`config.mk`:
```
export PLATFORM = asap7
export DESIGN_NAME = trng_com_rx
export DESIGN_NICKNAME = d
export VERILOG_FILES = /design/src/rtl/trng_com_pkg.sv /design/src/rtl/rx_fifo.sv /design/src/rtl/trng_com_rx.sv
export SDC_FILE = /design/constraint.sdc
export NUM_CORES = 1
export LEC_CHECK = 0
export BUFFER_PORTS_ARGS = -buffer_cell BUFx2_ASAP7_75t_R
export CORE_ASPECT_RATIO = 0.7
export CORE_MARGIN = 0.75
export CORE_UTILIZATION = 50
export CORNER = BC
export DETAILED_ROUTE_END_ITERATION = 6
export PLACE_DENSITY = 0.65
export SLEW_MARGIN = 20
export SYNTH_ARGS = -nofsm -noshare
export SYNTH_HDL_FRONTEND = slang
export SYNTH_SLANG_ARGS = --single-unit
export TNS_END_PERCENT = 100
```
`constraint.sdc`:
```
# times in ps, capacitances in fF
create_clock -name i_clk -period 240 [get_ports i_clk]
set_clock_uncertainty 15 [all_clocks]
set_input_delay 36 -clock i_clk [delete_from_list [all_inputs] [get_ports i_clk]]
set_output_delay 36 -clock i_clk [all_outputs]
set_load 3 [all_outputs]
```
`src/rtl/trng_com_pkg.sv`:
```
// Shared definitions for the TRNG serial link: frame shape, default bit timing
// and the receiver FSM state encoding.
package trng_com_pkg;

  localparam int DATA_BITS        = 8;
  localparam int STOP_BITS        = 1;
  localparam int DEF_CLKS_PER_BIT = 16;

  typedef enum logic [2:0] {
    ST_IDLE      = 3'd0,
    ST_START     = 3'd1,
    ST_DATA      = 3'd2,
    ST_STOP      = 3'd3,
    ST_WAIT_IDLE = 3'd4
  } rx_state_e;

endpackage

```
`src/rtl/rx_fifo.sv`:
```
// Show-ahead receive buffer; a push into a full buffer is dropped unless a pop
// frees the slot in the same cycle.
module rx_fifo #(
  parameter int DEPTH_WIDTH = 2,
  parameter int WIDTH       = 8
) (
  input  logic                 i_clk,
  input  logic                 i_reset_n,
  input  logic                 i_push,
  input  logic [WIDTH-1:0]     i_push_dat,
  input  logic                 i_pop,
  output logic [WIDTH-1:0]     o_head,
  output logic                 o_full,
  output logic                 o_empty,
  output logic [DEPTH_WIDTH:0] o_count,
  output logic                 o_push_ok,
  output logic                 o_overrun
);

  localparam int DEPTH = 1 << DEPTH_WIDTH;
  localparam logic [DEPTH_WIDTH:0] FULL_CNT = (DEPTH_WIDTH + 1)'(DEPTH);

  logic [WIDTH-1:0]       mem [DEPTH];
  logic [DEPTH_WIDTH-1:0] wr_ptr;
  logic [DEPTH_WIDTH-1:0] rd_ptr;
  logic [DEPTH_WIDTH:0]   count;
  logic                   pop_ok;

  assign o_full    = (count == FULL_CNT);
  assign o_empty   = (count == '0);
  assign pop_ok    = i_pop && !o_empty;
  assign o_push_ok = i_push && (!o_full || pop_ok);
  assign o_head    = mem[rd_ptr];
  assign o_count   = count;

  always_ff @(posedge i_clk or negedge i_reset_n) begin
    if (!i_reset_n) begin
      wr_ptr    <= '0;
      rd_ptr    <= '0;
      count     <= '0;
      o_overrun <= 1'b0;
      for (int i = 0; i < DEPTH; i++) mem[i] <= '0;
    end else begin
      o_overrun <= i_push && !o_push_ok;
      if (o_push_ok) begin
        mem[wr_ptr] <= i_push_dat;
        wr_ptr      <= wr_ptr + 1'b1;
      end
      if (pop_ok) rd_ptr <= rd_ptr + 1'b1;
      case ({o_push_ok, pop_ok})
        2'b10:   count <= count + 1'b1;
        2'b01:   count <= count - 1'b1;
        default: count <= count;
      endcase
    end
  end

endmodule

```
`src/rtl/trng_com_rx.sv`:
```
// 8N1 serial receiver for the TRNG link: synchronizer, bit-timing FSM,
// show-ahead byte buffer and RTS flow control.
//
// state        | meaning
// -------------+-----------------------------------------------------------
// ST_IDLE      | line idle high, waiting for a start edge
// ST_START     | half a bit into the start bit, confirm it is still low
// ST_DATA      | sample 8 data bits LSB first, one per bit period
// ST_STOP      | sample the stop bit; push the byte or flag a framing error
// ST_WAIT_IDLE | after a framing error, wait for the line to return high
module trng_com_rx
  import trng_com_pkg::*;
#(
  parameter int CLKS_PER_BIT = DEF_CLKS_PER_BIT,
  parameter int DEPTH_WIDTH  = 2
) (
  input  logic       i_clk,
  input  logic       i_reset_n,
  input  logic       i_serial_data,
  output logic       o_serial_rts_n,
  output logic [7:0] o_dat,
  output logic       o_valid,
  input  logic       i_read,
  output logic       o_frame_err,
  output logic       o_overrun,
  output logic [3:0] o_dat_cnt
);

  localparam int DEPTH = 1 << DEPTH_WIDTH;
  localparam logic [15:0] BIT_TC  = 16'(CLKS_PER_BIT - 1);
  localparam logic [15:0] HALF_TC = 16'(CLKS_PER_BIT / 2 - 1);
  localparam logic [2:0]  LAST_BIT = 3'(DATA_BITS - 1);
  localparam logic [DEPTH_WIDTH:0] RTS_LVL = (DEPTH_WIDTH + 1)'(DEPTH - 1);

  logic                 sync_q1;
  logic                 rx_s;
  rx_state_e            state;
  logic [15:0]          tmr;
  logic [2:0]           bit_idx;
  logic [7:0]           shreg;
  logic                 push;
  logic                 fifo_full;
  logic                 fifo_empty;
  logic [DEPTH_WIDTH:0] fifo_count;
  logic                 push_ok;

  always_ff @(posedge i_clk or negedge i_reset_n) begin
    if (!i_reset_n) begin
      sync_q1 <= 1'b1;
      rx_s    <= 1'b1;
    end else begin
      sync_q1 <= i_serial_data;
      rx_s    <= sync_q1;
    end
  end

  // tmr is a down-counter; every sample point is its terminal count.
  always_ff @(posedge i_clk or negedge i_reset_n) begin
    if (!i_reset_n) begin
      state       <= ST_IDLE;
      tmr         <= '0;
      bit_idx     <= '0;
      shreg       <= '0;
      push        <= 1'b0;
      o_frame_err <= 1'b0;
    end else begin
      push        <= 1'b0;
      o_frame_err <= 1'b0;
      case (state)
        ST_IDLE: begin
          if (!rx_s) begin
            state   <= ST_START;
            tmr     <= HALF_TC;
            bit_idx <= '0;
          end
        end
        ST_START: begin
          if (tmr == '0) begin
            tmr   <= BIT_TC;
            state <= rx_s ? ST_IDLE : ST_DATA;
          end else begin
            tmr <= tmr - 1'b1;
          end
        end
        ST_DATA: begin
          if (tmr == '0) begin
            tmr   <= BIT_TC;
            shreg <= {rx_s, shreg[7:1]};
            if (bit_idx == LAST_BIT) state <= ST_STOP;
            else                     bit_idx <= bit_idx + 1'b1;
          end else begin
            tmr <= tmr - 1'b1;
          end
        end
        ST_STOP: begin
          if (tmr == '0) begin
            if (rx_s) begin
              push  <= 1'b1;
              state <= ST_IDLE;
            end else begin
              o_frame_err <= 1'b1;
              state       <= ST_WAIT_IDLE;
            end
          end else begin
            tmr <= tmr - 1'b1;
          end
        end
        ST_WAIT_IDLE: begin
          if (rx_s) state <= ST_IDLE;
        end
        default: state <= ST_IDLE;
      endcase
    end
  end

  rx_fifo #(
    .DEPTH_WIDTH(DEPTH_WIDTH),
    .WIDTH      (8)
  ) u_rx_fifo (
    .i_clk     (i_clk),
    .i_reset_n (i_reset_n),
    .i_push    (push),
    .i_push_dat(shreg),
    .i_pop     (i_read),
    .o_head    (o_dat),
    .o_full    (fifo_full),
    .o_empty   (fifo_empty),
    .o_count   (fifo_count),
    .o_push_ok (push_ok),
    .o_overrun (o_overrun)
  );

  assign o_valid = !fifo_empty;

  // Occupancy can never exceed DEPTH, so ">= DEPTH-1" is "full or one short".
  always_ff @(posedge i_clk or negedge i_reset_n) begin
    if (!i_reset_n) begin
      o_dat_cnt      <= '0;
      o_serial_rts_n <= 1'b1;
    end else begin
      if (push_ok) o_dat_cnt <= o_dat_cnt + 1'b1;
      o_serial_rts_n <= fifo_full || (fifo_count == RTS_LVL);
    end
  end

endmodule
```
* Yosys cells after proc, flatten, opt, wreduce, memory -nomap -nowiden
Cells that the tools add are included.
** Operators by class
- $add $sub $neg :: 7
- $lt $le $gt $ge :: 3
- Equality and inequality tests :: 17
- Multiplexer cells :: 30
- Bitwise logic cells :: 2
- Reduce and logical (&&, ||, !) cells :: 20
** Operators by type and width (count)
- two-way mux 16 bit :: 3
- case mux 16 bit (3 select lines) :: 1
- bitwise mux 32 bit :: 1
- two-way mux 3 bit :: 10
- two-way mux 8 bit :: 3
- binary-select mux 8 bit (select 2 bit) :: 1
- demux 8 bit (select 2 bit) :: 1
- logical NOT 16 bit :: 1
- inequality test 2 bit (second input constant) :: 8
- subtractor 16 x 1 -> 16 bit (second input constant) :: 1
- case mux 3 bit (5 select lines) :: 1
- case mux 3 bit (2 select lines) :: 2
- equality test 3 x 2 -> 1 bit (second input constant) :: 3
- equality test 3 bit (second input constant) :: 3
- adder 3 x 1 -> 3 bit (second input constant) :: 2
- >= comparator 3 bit (second input constant) :: 2
- logical NOT 3 bit :: 2
- two-way mux 1 bit :: 6
- NOT 2 -> 3 bit :: 2
- AND reduction 6 bit :: 1
- adder 2 x 1 -> 2 bit (second input constant) :: 2
- adder 4 x 1 -> 4 bit (second input constant) :: 1
- logical AND 1 bit :: 4
- AND reduction 4 bit :: 1
- other kinds (13) :: 17
** Storage, ports and cells
- Flip-flop bits (word level) :: 79
- Bits of input ports :: 4

* Logic depth before layout (Yosys ltp)
Gate-level depths: netlist (run 1).
- Depth after elaboration :: 7
- Mapped depth :: 9
- Gate-level depth less buffers :: 5

* Modules after synthesis
From an unflattened synthesis (run 1), not the netlist that was laid out.
** Second synthesis, totals
- Cell total of the unflattened synthesis :: 426
- Area total of the unflattened synthesis :: 61.965 um2
** Modules (own cells, without submodules)
- rx_fifo :: instances 1, cells an instance 216, area each 31.449 um2, seq. area each 15.163 um2
- trng_com_rx :: instances 1, cells an instance 210, area each 30.516 um2, seq. area each 14.784 um2

* Worst setup path before layout (run 1)
No wires, ideal clock.
- Path type :: register -> register
- From :: reg tmr[12]
- To :: reg bit_idx[1]
- Arrival time :: 182.9 ps
- Required time :: 210.3 ps
- Path slack :: 27.4 ps
- Stages on the path, launching flop included :: 6
- Clock period less this slack :: 212.6 ps
- Path through :: DFFASRHQNx1 AND4x1 AND3x1 AND3x1 AO21x1 OA21x2
** On the way
- Longest elaborated chain between the ends :: 3
** Ends and longest elaborated chain
- start, declared :: RTL line trng_com_rx.sv:38 : logic [15:0] tmr;
- start signal, assigned :: RTL line trng_com_rx.sv:82 : tmr <= tmr - 1'b1;
- start signal, assigned :: RTL line trng_com_rx.sv:92 : tmr <= tmr - 1'b1;
- start signal, assigned :: RTL line trng_com_rx.sv:105 : tmr <= tmr - 1'b1;
- logical NOT 16 bit :: RTL line trng_com_rx.sv:86 : if (tmr == '0) begin
- inequality test 2 bit (no source line)
- AND reduction 4 bit (no source line)
- end signal, assigned :: RTL line trng_com_rx.sv:90 : else bit_idx <= bit_idx + 1'b1;
- end, declared :: RTL line trng_com_rx.sv:39 : logic [2:0] bit_idx;
No other way between the ends.
A chain may end at the register's enable or synchronous reset.

* Worst setup path in the final report (run 1)
- From :: reg u_rx_fifo.rd_ptr[0]
- To :: out o_dat[3]
** On the way
- Longest elaborated chain between the ends :: 4
** Ends and longest elaborated chain
- start, declared :: RTL line rx_fifo.sv:25 : logic [DEPTH_WIDTH-1:0] rd_ptr;
- start signal, assigned :: RTL line rx_fifo.sv:49 : if (pop_ok) rd_ptr <= rd_ptr + 1'b1;
- NOT 2 -> 3 bit (implied by the code) :: RTL line rx_fifo.sv:33 : assign o_head = mem[rd_ptr];
- binary-select mux 8 bit (select 2 bit) :: RTL line rx_fifo.sv:33
- two-way mux 8 bit (implied by the code) (2 in a row) :: RTL line rx_fifo.sv:33
- end, declared :: RTL line trng_com_rx.sv:21 : output logic [7:0] o_dat,
No other way between the ends. The select of a mux whose other input is x is not followed.

==> impl_metrics.json, run 1 <==
{
  "fin_nets": 529,
  "grt_use_total": 0.0853,
  "clkLatencyLatePin_ps": 47,
  "fin_util": 0.582,
  "io-pin-count": 20,
  "critical-path-top-delay-family": "buffers and inverters",
  "final_cells": 597,
  "clk_pin_slew_ps": 18,
  "initial_core_util": 0.511,
  "p_int_uw": 1140,
  "dp_hpwl_um": 745,
  "yosys.area.top_type_share": 0.481,
  "place_inst": 573,
  "syn_to_final_growth_pct": 13.9,
  "wl_m2_um": 487,
  "routed_wl_mm": 1.10,
  "clkPwrFrac": 0.164,
  "drive_above_1_share": 0.291,
  "synth_compound_area_frac": 0.210,
  "whs_ps": 0.299,
  "synth_comb_area_leader": "compound AO/OA/AOI/OAI gates",
  "vias": 4071,
  "crit_path_top_delay_cell": "DFFASRHQNx1",
  "cpMostUsedCell": "BUFx3",
  "first_pass_iters": 2,
  "crit_path_start_kind": "register",
  "status": "complete, but fails checks",
  "p_leak_uw": 0.0383,
  "gp_congestion": 0.543,
  "row_count": 34,
  "clk_path_buf_depth": 2,
  "synth_area_leaders": "DFFASRHQNx1 48%, NAND2x1 5.2%, AOI21x1 4.9%",
  "fin_ws_ps": -0.195,
  "path_cells": "BUFx3 -> BUFx6f -> NAND2x1 -> OA211x2 -> AO21x1 -> BUFx3",
  "criticalPathCategory": "register to output port",
  "seqPwrFrac": 0.361,
  "h-tree-depth": 3,
  "period_minus_slack_ps": 240,
  "clockRootBuffer": "BUFx4",
  "grt.overflow.total": 0,
  "r2r_setup_slack_ps": 8,
  "max_stage_delay_ps": 44,
  "maxCapViolCount": 0,
  "portBuffers": 19,
  "critPathBufInv": 3,
  "violations": "setup timing",
  "drv_slew": 0,
  "drt_iter0_drc": 85,
  "dp_slack_ps": 14.8,
  "cts_tree": "built",
  "finalCritPeriodShare": 1.00,
  "async_flop_share": 1.00,
  "synth_warnings": 1,
  "min_path_type": "primary input to async pin",
  "synth_fa_ha_area_frac": 0,
  "cp-end-kind": "output port",
  "wl_m4_um": 85,
  "r2r-start": "tmr[0]$_DFFE_PN0P_",
  "fmax_mhz": 4160,
  "yosys.area.top_type": "DFFASRHQNx1",
  "rsz0062_at_grt": "true",
  "synth_area_per_cell_um2": 0.150,
  "fillers": 628,
  "r2r_end": "shreg[0]$_DFFE_PN0P_",
  "seq_area_frac_synth": 0.481,
  "synth_cell_types": 38,
  "ir_drop_v": 0.00643,
  "m3_length_um": 507,
  "ys_ff_latch": 79,
  "cts_buffers": 9,
  "diodes": 0,
  "wire_per_inst_um": 1.84,
  "synth_ff_type": "DFFASRHQNx1",
  "crit_fanout": 4,
  "grt_pass1_wl_mm": 1.78,
  "fp.coreArea_um2": 122,
  "p_sw_frac": 0.389,
  "grt_pass1_vias": 3618,
  "power_density_nw_per_um2": 26400,
  "p_comb_frac": 0.475,
  "die_h_um": 10.8,
  "drc": 0,
  "synth_simple_gate_area_frac": 0.209,
  "crit_required_ps": 189,
  "setup_viol": 3,
  "die_w_um": 14.8,
  "synth_xor_xnor_area_share": 0.0258,
  "critPathArrivalTime_ps": 189,
  "hold_viol_final": 0,
  "grt_max_degree": 32,
  "slew_headroom": 0.651,
  "antenna_left": 0,
  "syn_inst": 414,
  "final_cell_mix": "79 x DFFASRHQNx1, 79 x TIEHIx1, 46 x INVx1",
  "p_sw_uw": 729,
  "cts.sink_count": 79,
  "syn_area_um2": 62.3,
  "r2r_cells": 5,
  "die_area_um2": 161,
  "vias_per_cell": 6.82,
  "tightestPinTransition_ps": 112
}
[stage by stage]
stage	TNS, ps	cell area (um^2)	power (uW)
2_1_floorplan	0	65.7	1380
3_3_place_gp	0	68.3	1500
3_5_place_dp	0	68.3	1510
4_1_cts	-2.22	71.0	1880
5_1_grt	-49.4	70.9	1940
6_report	-0.368	70.9	1870
[final cells by class]
type / count / area (um^2) / area share
multi-input combinational: 263 / 27.7 / 0.391
clock buffer: 12 / 1.30 / 0.0183
sequential: 79 / 29.9 / 0.422
tap: 68 / 1.98 / 0.0280
inverter: 46 / 2.01 / 0.0284
tie: 79 / 3.46 / 0.0487
clock inverter: 3 / 0.219 / 0.00308
timing repair buffer: 47 / 4.30 / 0.0606
[cells in the mapped netlist, types with 9 or more instances]
cell         number
DFFASRHQNx1      79
AOI21x1          26
OAI21x1          14
BUFx2            12
AO21x1           30
XNOR2x2           9
OA21x2           29
AND2x2           29
INVx1            46
AND3x1           23
NAND2x1          37
NOR2x1           15
OA211x2          10
[worst max path at each step]
stage / from / endpoint / slack [ps] / cells past startpoint
detailed placement: tmr[1]$_DFFE_PN0P_ / shreg[0]$_DFFE_PN0P_ / 15 / 5
floorplan: tmr[12]$_DFFE_PN0P_ / bit_idx[1]$_DFFE_PN0P_ / 27 / 5
global route: u_rx_fifo.rd_ptr[0]$_DFFE_PN0P_ / o_dat[1] / -8 / 6
finish: u_rx_fifo.rd_ptr[0]$_DFFE_PN0P_ / o_dat[3] / -0.2 / 6
global placement: tmr[1]$_DFFE_PN0P_ / shreg[0]$_DFFE_PN0P_ / 18 / 5
CTS: u_rx_fifo.rd_ptr[0]$_DFFE_PN0P_ / o_dat[1] / -0.9 / 6
[power groups by stage]
stage          Combinational [uW]  Sequential, uW  Clock (uW)
3_3_place_gp                  817             687           0
2_1_floorplan                 713             664           0
3_5_place_dp                  825             688           0
6_report                      890             677         307
4_1_cts                       897             678         309
5_1_grt                       930             685         324
[flip-flops by register name, summed over array words and instances, names as in the netlist]
register	flops
sync_q1	1
o_dat_cnt	4
u_rx_fifo.rd_ptr	2
u_rx_fifo.mem	32
u_rx_fifo.o_overrun	1
o_serial_rts_n	1
o_frame_err	1
shreg	8
rx_s	1
push	1
u_rx_fifo.wr_ptr	2
bit_idx	3
tmr	16
state	3
u_rx_fifo.o_count	3
[cells by family after synthesis]
| logic type | after synthesis |
|---|---|
| AND/OR/NAND/NOR | 134 |
| AO/OA/AOI/OAI | 119 |
| buffers and inverters | 71 |
| XOR/XNOR | 10 |
| other | 1 |
| flip-flops | 79 |
[metal layers]
metal | vias to the layer above | share of wire | global-route usage
M1 | 1522 | - | -
M2 | 2331 | 0.44 | 0.224
M3 | 201 | 0.46 | 0.157
M4 | 17 | 0.078 | 0.0246
M5 | 0 | 0.013 | 0.0149
M6 | 0 | 0 | 0
M7 | - | 0 | 0
[worst register-to-register path, stage by stage, from the launching register on]
cell,delay [ps]
DFFASRHQNx1,57
AND5x2,45
NAND3x2,17
OR4x1,49
AND2x2,27
AOI21x1,9
[what timing repair did]
item | 4_1_cts | 5_1_grt
cloned | 3 | 0
resized for setup | 15 | 2
setup endpoints to repair | 8 | 8
pin swaps | 0 | 0
hold buffers | 4 | 0
setup buffers | 2 | 1
endpoints found under the hold margin | 26 | 0
(Power assumes the default switching activity.)
==> run 2: changes to the inputs <==
--- a/config.mk
+++ b/config.mk
@@ -5,6 +5,7 @@
 export SDC_FILE = /design/constraint.sdc
 export NUM_CORES = 1
 export LEC_CHECK = 0
+export ABC_AREA = 1
 export BUFFER_PORTS_ARGS = -buffer_cell BUFx2_ASAP7_75t_R
 export CORE_ASPECT_RATIO = 0.7
 export CORE_MARGIN = 0.75
@@ -16,4 +17,4 @@
 export SYNTH_ARGS = -nofsm -noshare
 export SYNTH_HDL_FRONTEND = slang
 export SYNTH_SLANG_ARGS = --single-unit
-export TNS_END_PERCENT = 100
+export TNS_END_PERCENT = 50
==> impl_metrics.json, run 2 <==
{
  "place_area_um2": 69.5,
  "grt_max_degree": 30,
  "ir_drop_v": 0.00681,
  "vias_per_cell": 6.46,
  "syn_to_final_growth_pct": 16.2,
  "design_area_um2": 72.7,
  "wire_per_inst_um": 1.67,
  "criticalPathCategory": "register to output port",
  "yosys.area.top_type_share": 0.479,
  "initial_core_util": 0.511,
  "synth_ff_type": "DFFASRHQNx1",
  "drv_slew": 0,
  "m3_length_um": 452,
  "h-tree-depth": 3,
  "fin_nets": 556,
  "p_sw_uw": 958,
  "portBuffers": 19,
  "cp-end-kind": "output port",
  "worstHoldEndpoint": "u_rx_fifo.o_overrun$_DFF_PN0_",
  "drt_iter0_drc": 67,
  "cts_buffers": 9,
  "p_leak_uw": 0.0385,
  "wl_m2_um": 481,
  "status": "complete, no violations",
  "r2r_end": "u_rx_fifo.mem[31]$_DFFE_PN0P_",
  "clk_pin_slew_ps": 19,
  "dp_hpwl_um": 761,
  "r2r_cells": 7,
  "finalCritPeriodShare": 0.988,
  "routed_wl_mm": 1.04,
  "fin_setup_tns_ps": 0,
  "clockRootBuffer": "BUFx4",
  "largest_register": "u_rx_fifo.mem",
  "min_path_type": "primary input to register",
  "p_int_uw": 1220,
  "final_cells": 624,
  "die_h_um": 10.9,
  "power_density_nw_per_um2": 30000,
  "die_area_um2": 161,
  "grt_pass1_wl_mm": 1.79,
  "largest_register_ffs": 32,
  "wl_m4_um": 88,
  "hp-start": "i_read",
  "grt.overflow.total": 0,
  "synth_cell_types": 27,
  "tightestPinTransition_ps": 106,
  "syn_inst": 426,
  "syn_area_um2": 62.5,
  "synth_warnings": 1,
  "hold_depth": 4,
  "drc": 0,
  "place_inst": 595,
  "yosys.area.top_type": "DFFASRHQNx1",
  "seqPwrFrac": 0.317,
  "io-pin-count": 20,
  "first_pass_iters": 4,
  "gp_congestion": 0.548,
  "maxCapViolCount": 0,
  "crit_path_start_kind": "register",
  "row_count": 34,
  "grt_pass1_vias": 3675,
  "die_w_um": 14.9,
  "crit_required_ps": 189,
  "clk_path_buf_depth": 2,
  "synth_area_per_cell_um2": 0.147,
  "clkPwrFrac": 0.152,
  "diodes": 0,
  "p_sw_frac": 0.439,
  "p_comb_frac": 0.531,
  "fp.coreArea_um2": 122,
  "yosysMostFrequentCell": "DFFASRHQNx1",
  "drive_above_1_share": 0.196,
  "setup_viol": 0,
  "clkLatencyLatePin_ps": 48,
  "seq_area_frac_synth": 0.479,
  "async_flop_share": 1.00,
  "reg.largest.list": "u_rx_fifo.mem (32), tmr (16), shreg (8)",
  "hold_viol_final": 0,
  "r2r-start": "u_rx_fifo.o_count[0]$_DFFE_PN0P_",
  "rsz0062_at_grt": "true",
  "synth_area_leaders": "DFFASRHQNx1 48%, OAI21x1 9.9%, AO21x1 8.8%",
  "ys_ff_latch": 79,
  "final_cell_mix": "79 x DFFASRHQNx1, 79 x TIEHIx1, 63 x AO21x1",
  "period_minus_slack_ps": 237,
  "slew_headroom": 0.667,
  "fmax_mhz": 4220,
  "r2r_setup_slack_ps": 12,
  "grt_use_total": 0.0848,
  "cts_tree": "built",
  "netlist_top_cells_count": "79 x DFFASRHQNx1, 63 x AO21x1, 60 x NAND2x1",
  "cts.sink_count": 79,
  "critPathArrivalTime_ps": 186,
  "crit_fanout": 5,
  "vias": 4031,
  "antenna_left": 0
}
[run 2: changes by cell type in the layout (fill, tap and decap cells not counted), sizes merged, moves of 7 or more]
cell,change
OA21,-28
AND3,-13
AND2,-22
AO21,+32
XNOR2,-7
AND4,-9
OA211,-10
OAI21,+39
NOR2,+36
AOI21,-21
XOR2,+13
NAND2,+30
[run 2: logic make-up (layout without fill, tap and decap cells)]
kind of cell,Yosys count,after routing,share of synthesized area
flip-flops,79,79,0.479
other,1,79,0.000699
XOR/XNOR,16,16,0.0410
AO/OA/AOI/OAI,124,124,0.204
AND/OR/NAND/NOR,141,141,0.215
buffers and inverters,65,117,0.0608
[run 2: through the flow]
| step | hold WS [ps] | total power (uW) | worst slack [ps] | utilization |
|---|---|---|---|---|
| 3_5_place_dp | 17.0 | 1800 | 18.9 | 0.568 |
| 3_3_place_gp | 16.7 | 1790 | 22.3 | 0.568 |
| 5_1_grt | 3.38 | 2270 | -4.18 | 0.593 |
| 6_report | 6.27 | 2180 | 2.77 | 0.593 |
| 2_1_floorplan | -4.79 | 1640 | 13.7 | - |
| 4_1_cts | 4.65 | 2180 | 2.23 | 0.593 |
[run 2: worst max path at each step]
stage	start	to	slack [ps]
final	u_rx_fifo.rd_ptr[1]$_DFFE_PN0P_	o_dat[6]	3
after global routing	u_rx_fifo.rd_ptr[1]$_DFFE_PN0P_	o_dat[6]	-4
after CTS	u_rx_fifo.rd_ptr[1]$_DFFE_PN0P_	o_dat[0]	2
after detailed placement	u_rx_fifo.o_count[0]$_DFFE_PN0P_	u_rx_fifo.mem[2]$_DFFE_PN0P_	19
after global placement	u_rx_fifo.o_count[0]$_DFFE_PN0P_	u_rx_fifo.mem[2]$_DFFE_PN0P_	22
after floorplan	tmr[0]$_DFFE_PN0P_	tmr[2]$_DFFE_PN0P_	14
[run 2: final cells by class]
class / instances / area (um^2)
repair buffers: 50 / 4.48
inverters: 51 / 2.29
flip-flops and latches: 79 / 29.9
multi-input cells: 281 / 28.8
tie cells: 79 / 3.46
clock buffers: 13 / 1.53
well taps: 68 / 1.98
fillers: 656 / 49.8
repair inverters: 1 / 0.0583
clock inverters: 2 / 0.160
[run 2: power by group through the flow]
stage	clock network (uW)	logic, uW	registers (uW)
2_1_floorplan	0	937	701
3_3_place_gp	0	1080	702
3_5_place_dp	0	1090	704
4_1_cts	336	1150	693
5_1_grt	351	1210	700
6_report	331	1160	693
[run 2: routing by layer]
metal	global-route usage	vias to the layer above	share of wire
M7	0	-	0
M6	0	0	0
M5	0.0161	0	0.015
M4	0.0259	20	0.085
M3	0.149	178	0.44
M2	0.227	2303	0.46
M1	-	1530	-
[run 2: timing repair]
item                       CTS  global route
setup buffers                4             0
gates cloned                 3             0
hold buffers                 7             0
hold endpoints to repair    27             0
setup endpoints to repair    8             8
resized for setup           12             5
pin swaps                    1             4
[run 2: worst max-delay path: stages, from the launching register on]
cell and delay, ps:
DFFASRHQNx1 44, BUFx6f 18, BUFx4f 16, AO21x1 16, AO21x1 17, NAND2x1 10
BUFx3 15
==> run 3: changes to the inputs <==
--- a/config.mk
+++ b/config.mk
@@ -7,7 +7,7 @@
 export LEC_CHECK = 0
 export ABC_AREA = 1
 export BUFFER_PORTS_ARGS = -buffer_cell BUFx2_ASAP7_75t_R
-export CORE_ASPECT_RATIO = 0.7
+export CORE_ASPECT_RATIO = 2
 export CORE_MARGIN = 0.75
 export CORE_UTILIZATION = 50
 export CORNER = BC
==> impl_metrics.json, run 3 (synthesized netlist as in run 2, its figures left out) <==
{
  "dp_hpwl_um": 793,
  "finalCritPeriodShare": 0.984,
  "period_minus_slack_ps": 236,
  "setup_viol": 0,
  "final_cell_mix": "79 x DFFASRHQNx1, 79 x TIEHIx1, 63 x AO21x1",
  "vias_per_cell": 5.83,
  "largest_register": "u_rx_fifo.mem",
  "syn_to_final_growth_pct": 17.5,
  "rsz0062_at_grt": "true",
  "grt_use_total": 0.0849,
  "crit_path_start_kind": "register",
  "fin_nets": 548,
  "cts.sink_count": 79,
  "grt_max_degree": 65,
  "critPathArrivalTime_ps": 185,
  "clk_path_buf_depth": 2,
  "violations": "hold timing",
  "r2r_end": "u_rx_fifo.mem[7]$_DFFE_PN0P_",
  "die_w_um": 9.41,
  "fp.coreArea_um2": 123,
  "wire_per_inst_um": 1.59,
  "vias": 3871,
  "h-tree-depth": 3,
  "cts_buffers": 9,
  "final_cells": 664,
  "portBuffers": 19,
  "fillers": 706,
  "crit_required_ps": 189,
  "hold_viol_final": 1,
  "multi_input_area_um2": 28.8,
  "drt_iter0_drc": 61,
  "status": "complete, but fails checks",
  "power_density_nw_per_um2": 29600,
  "clk_pin_slew_ps": 19,
  "antenna_left": 0,
  "grt.overflow.total": 0,
  "diodes": 0,
  "die_area_um2": 163,
  "fin_util": 0.595,
  "die_h_um": 17.3,
  "slew_headroom": 0.624,
  "drive_above_1_share": 0.184,
  "place_inst": 639,
  "grt_pass1_wl_mm": 1.76,
  "first_pass_iters": 4,
  "cts_tree": "built",
  "drc": 0,
  "largest_register_ffs": 32,
  "dp_slack_ps": 13.3,
  "crit_fanout": 12,
  "gp_congestion": 0.562,
  "ir_drop_v": 0.00617,
  "p_leak_uw": 0.0380,
  "cp-end-kind": "output port",
  "r2r_setup_slack_ps": 13,
  "maxCapViolCount": 0,
  "min_path_type": "primary input to async pin",
  "grt_pass1_vias": 3863,
  "row_count": 58,
  "drv_slew": 0,
  "reg.largest.list": "u_rx_fifo.mem (32), tmr (16), shreg (8)",
  "clkLatencyLatePin_ps": 47,
  "criticalPathCategory": "register to output port",
  "routed_wl_mm": 1.05,
  "seqCellArea_um2": 29.9,
  "whs_ps": -0.204,
  "r2r_cells": 7,
  "initial_core_util": 0.507,
  "p_total_uw": 2170,
  "r2r-start": "u_rx_fifo.o_count[0]$_DFFE_PN0P_",
  "tightestPinTransition_ps": 120,
  "clockRootBuffer": "BUFx4",
  "fin_ws_ps": 3.76,
  "io-pin-count": 20,
  "fmax_mhz": 4230
}
[run 3: cell types whose count changed in the layout (fill, tap and decap cells not counted)]
cell and change:
BUFx6f +1, BUFx4f -1, BUFx3 -5, INVx4 +2, BUFx2 -4, INVx2 -1
[run 3: worst max-delay path by stage]
| stage | start | end |
|---|---|---|
| detailed placement | u_rx_fifo.o_count[0]$_DFFE_PN0P_ | u_rx_fifo.mem[0]$_DFFE_PN0P_ |
| CTS | u_rx_fifo.rd_ptr[1]$_DFFE_PN0P_ | o_dat[1] |
| floorplan | tmr[0]$_DFFE_PN0P_ | tmr[2]$_DFFE_PN0P_ |
| finish | u_rx_fifo.rd_ptr[1]$_DFFE_PN0P_ | o_dat[1] |
| global route | u_rx_fifo.rd_ptr[1]$_DFFE_PN0P_ | o_dat[0] |
| global placement | u_rx_fifo.o_count[0]$_DFFE_PN0P_ | u_rx_fifo.mem[1]$_DFFE_PN0P_ |
[run 3: cell type report]
class / instances / area share
clock inverter: 4 / 0.00456
tie: 79 / 0.0470
clock buffer: 11 / 0.0189
timing repair buffer: 43 / 0.0534
inverter: 51 / 0.0312
multi-input combinational: 281 / 0.391
sequential: 79 / 0.408
tap: 116 / 0.0460
[run 3: repair_timing]
action	in CTS	in global routing
setup buffers	3	1
endpoints found under the setup margin	8	16
resized for setup	6	8
gates cloned	0	0
hold endpoints to repair	17	0
pin swaps	1	4
hold buffers	6	0
[run 3: routing by layer]
metal | wire (um) | global-route usage | up-vias | share of wire
M1 | - | - | 1513 | -
M2 | 329 | 0.149 | 2233 | 0.31
M3 | 666 | 0.214 | 99 | 0.63
M4 | 31 | 0.0152 | 26 | 0.029
M5 | 26 | 0.0278 | 0 | 0.025
M6 | 0 | 0 | 0 | 0
M7 | 0 | 0 | - | 0
[run 3: critical path, stage by stage, from the launching register on]
cell and delay, ps:
DFFASRHQNx1 53, BUFx6f 22, AO21x1 18, AO21x1 17, NAND2x1 9, BUFx3 15
[run 3: power breakdown]
part	switching, uW	total [uW]	internal [uW]
clock	176	331	155
sequential	122	697	576
combinational	662	1140	481
[run 3: through the flow]
stage,area [um^2],TNS [ps]
global route,73.5,-22.3
floorplan,66.0,0
global placement,70.6,0
detailed placement,70.6,0
CTS,73.2,0
finish,73.5,0
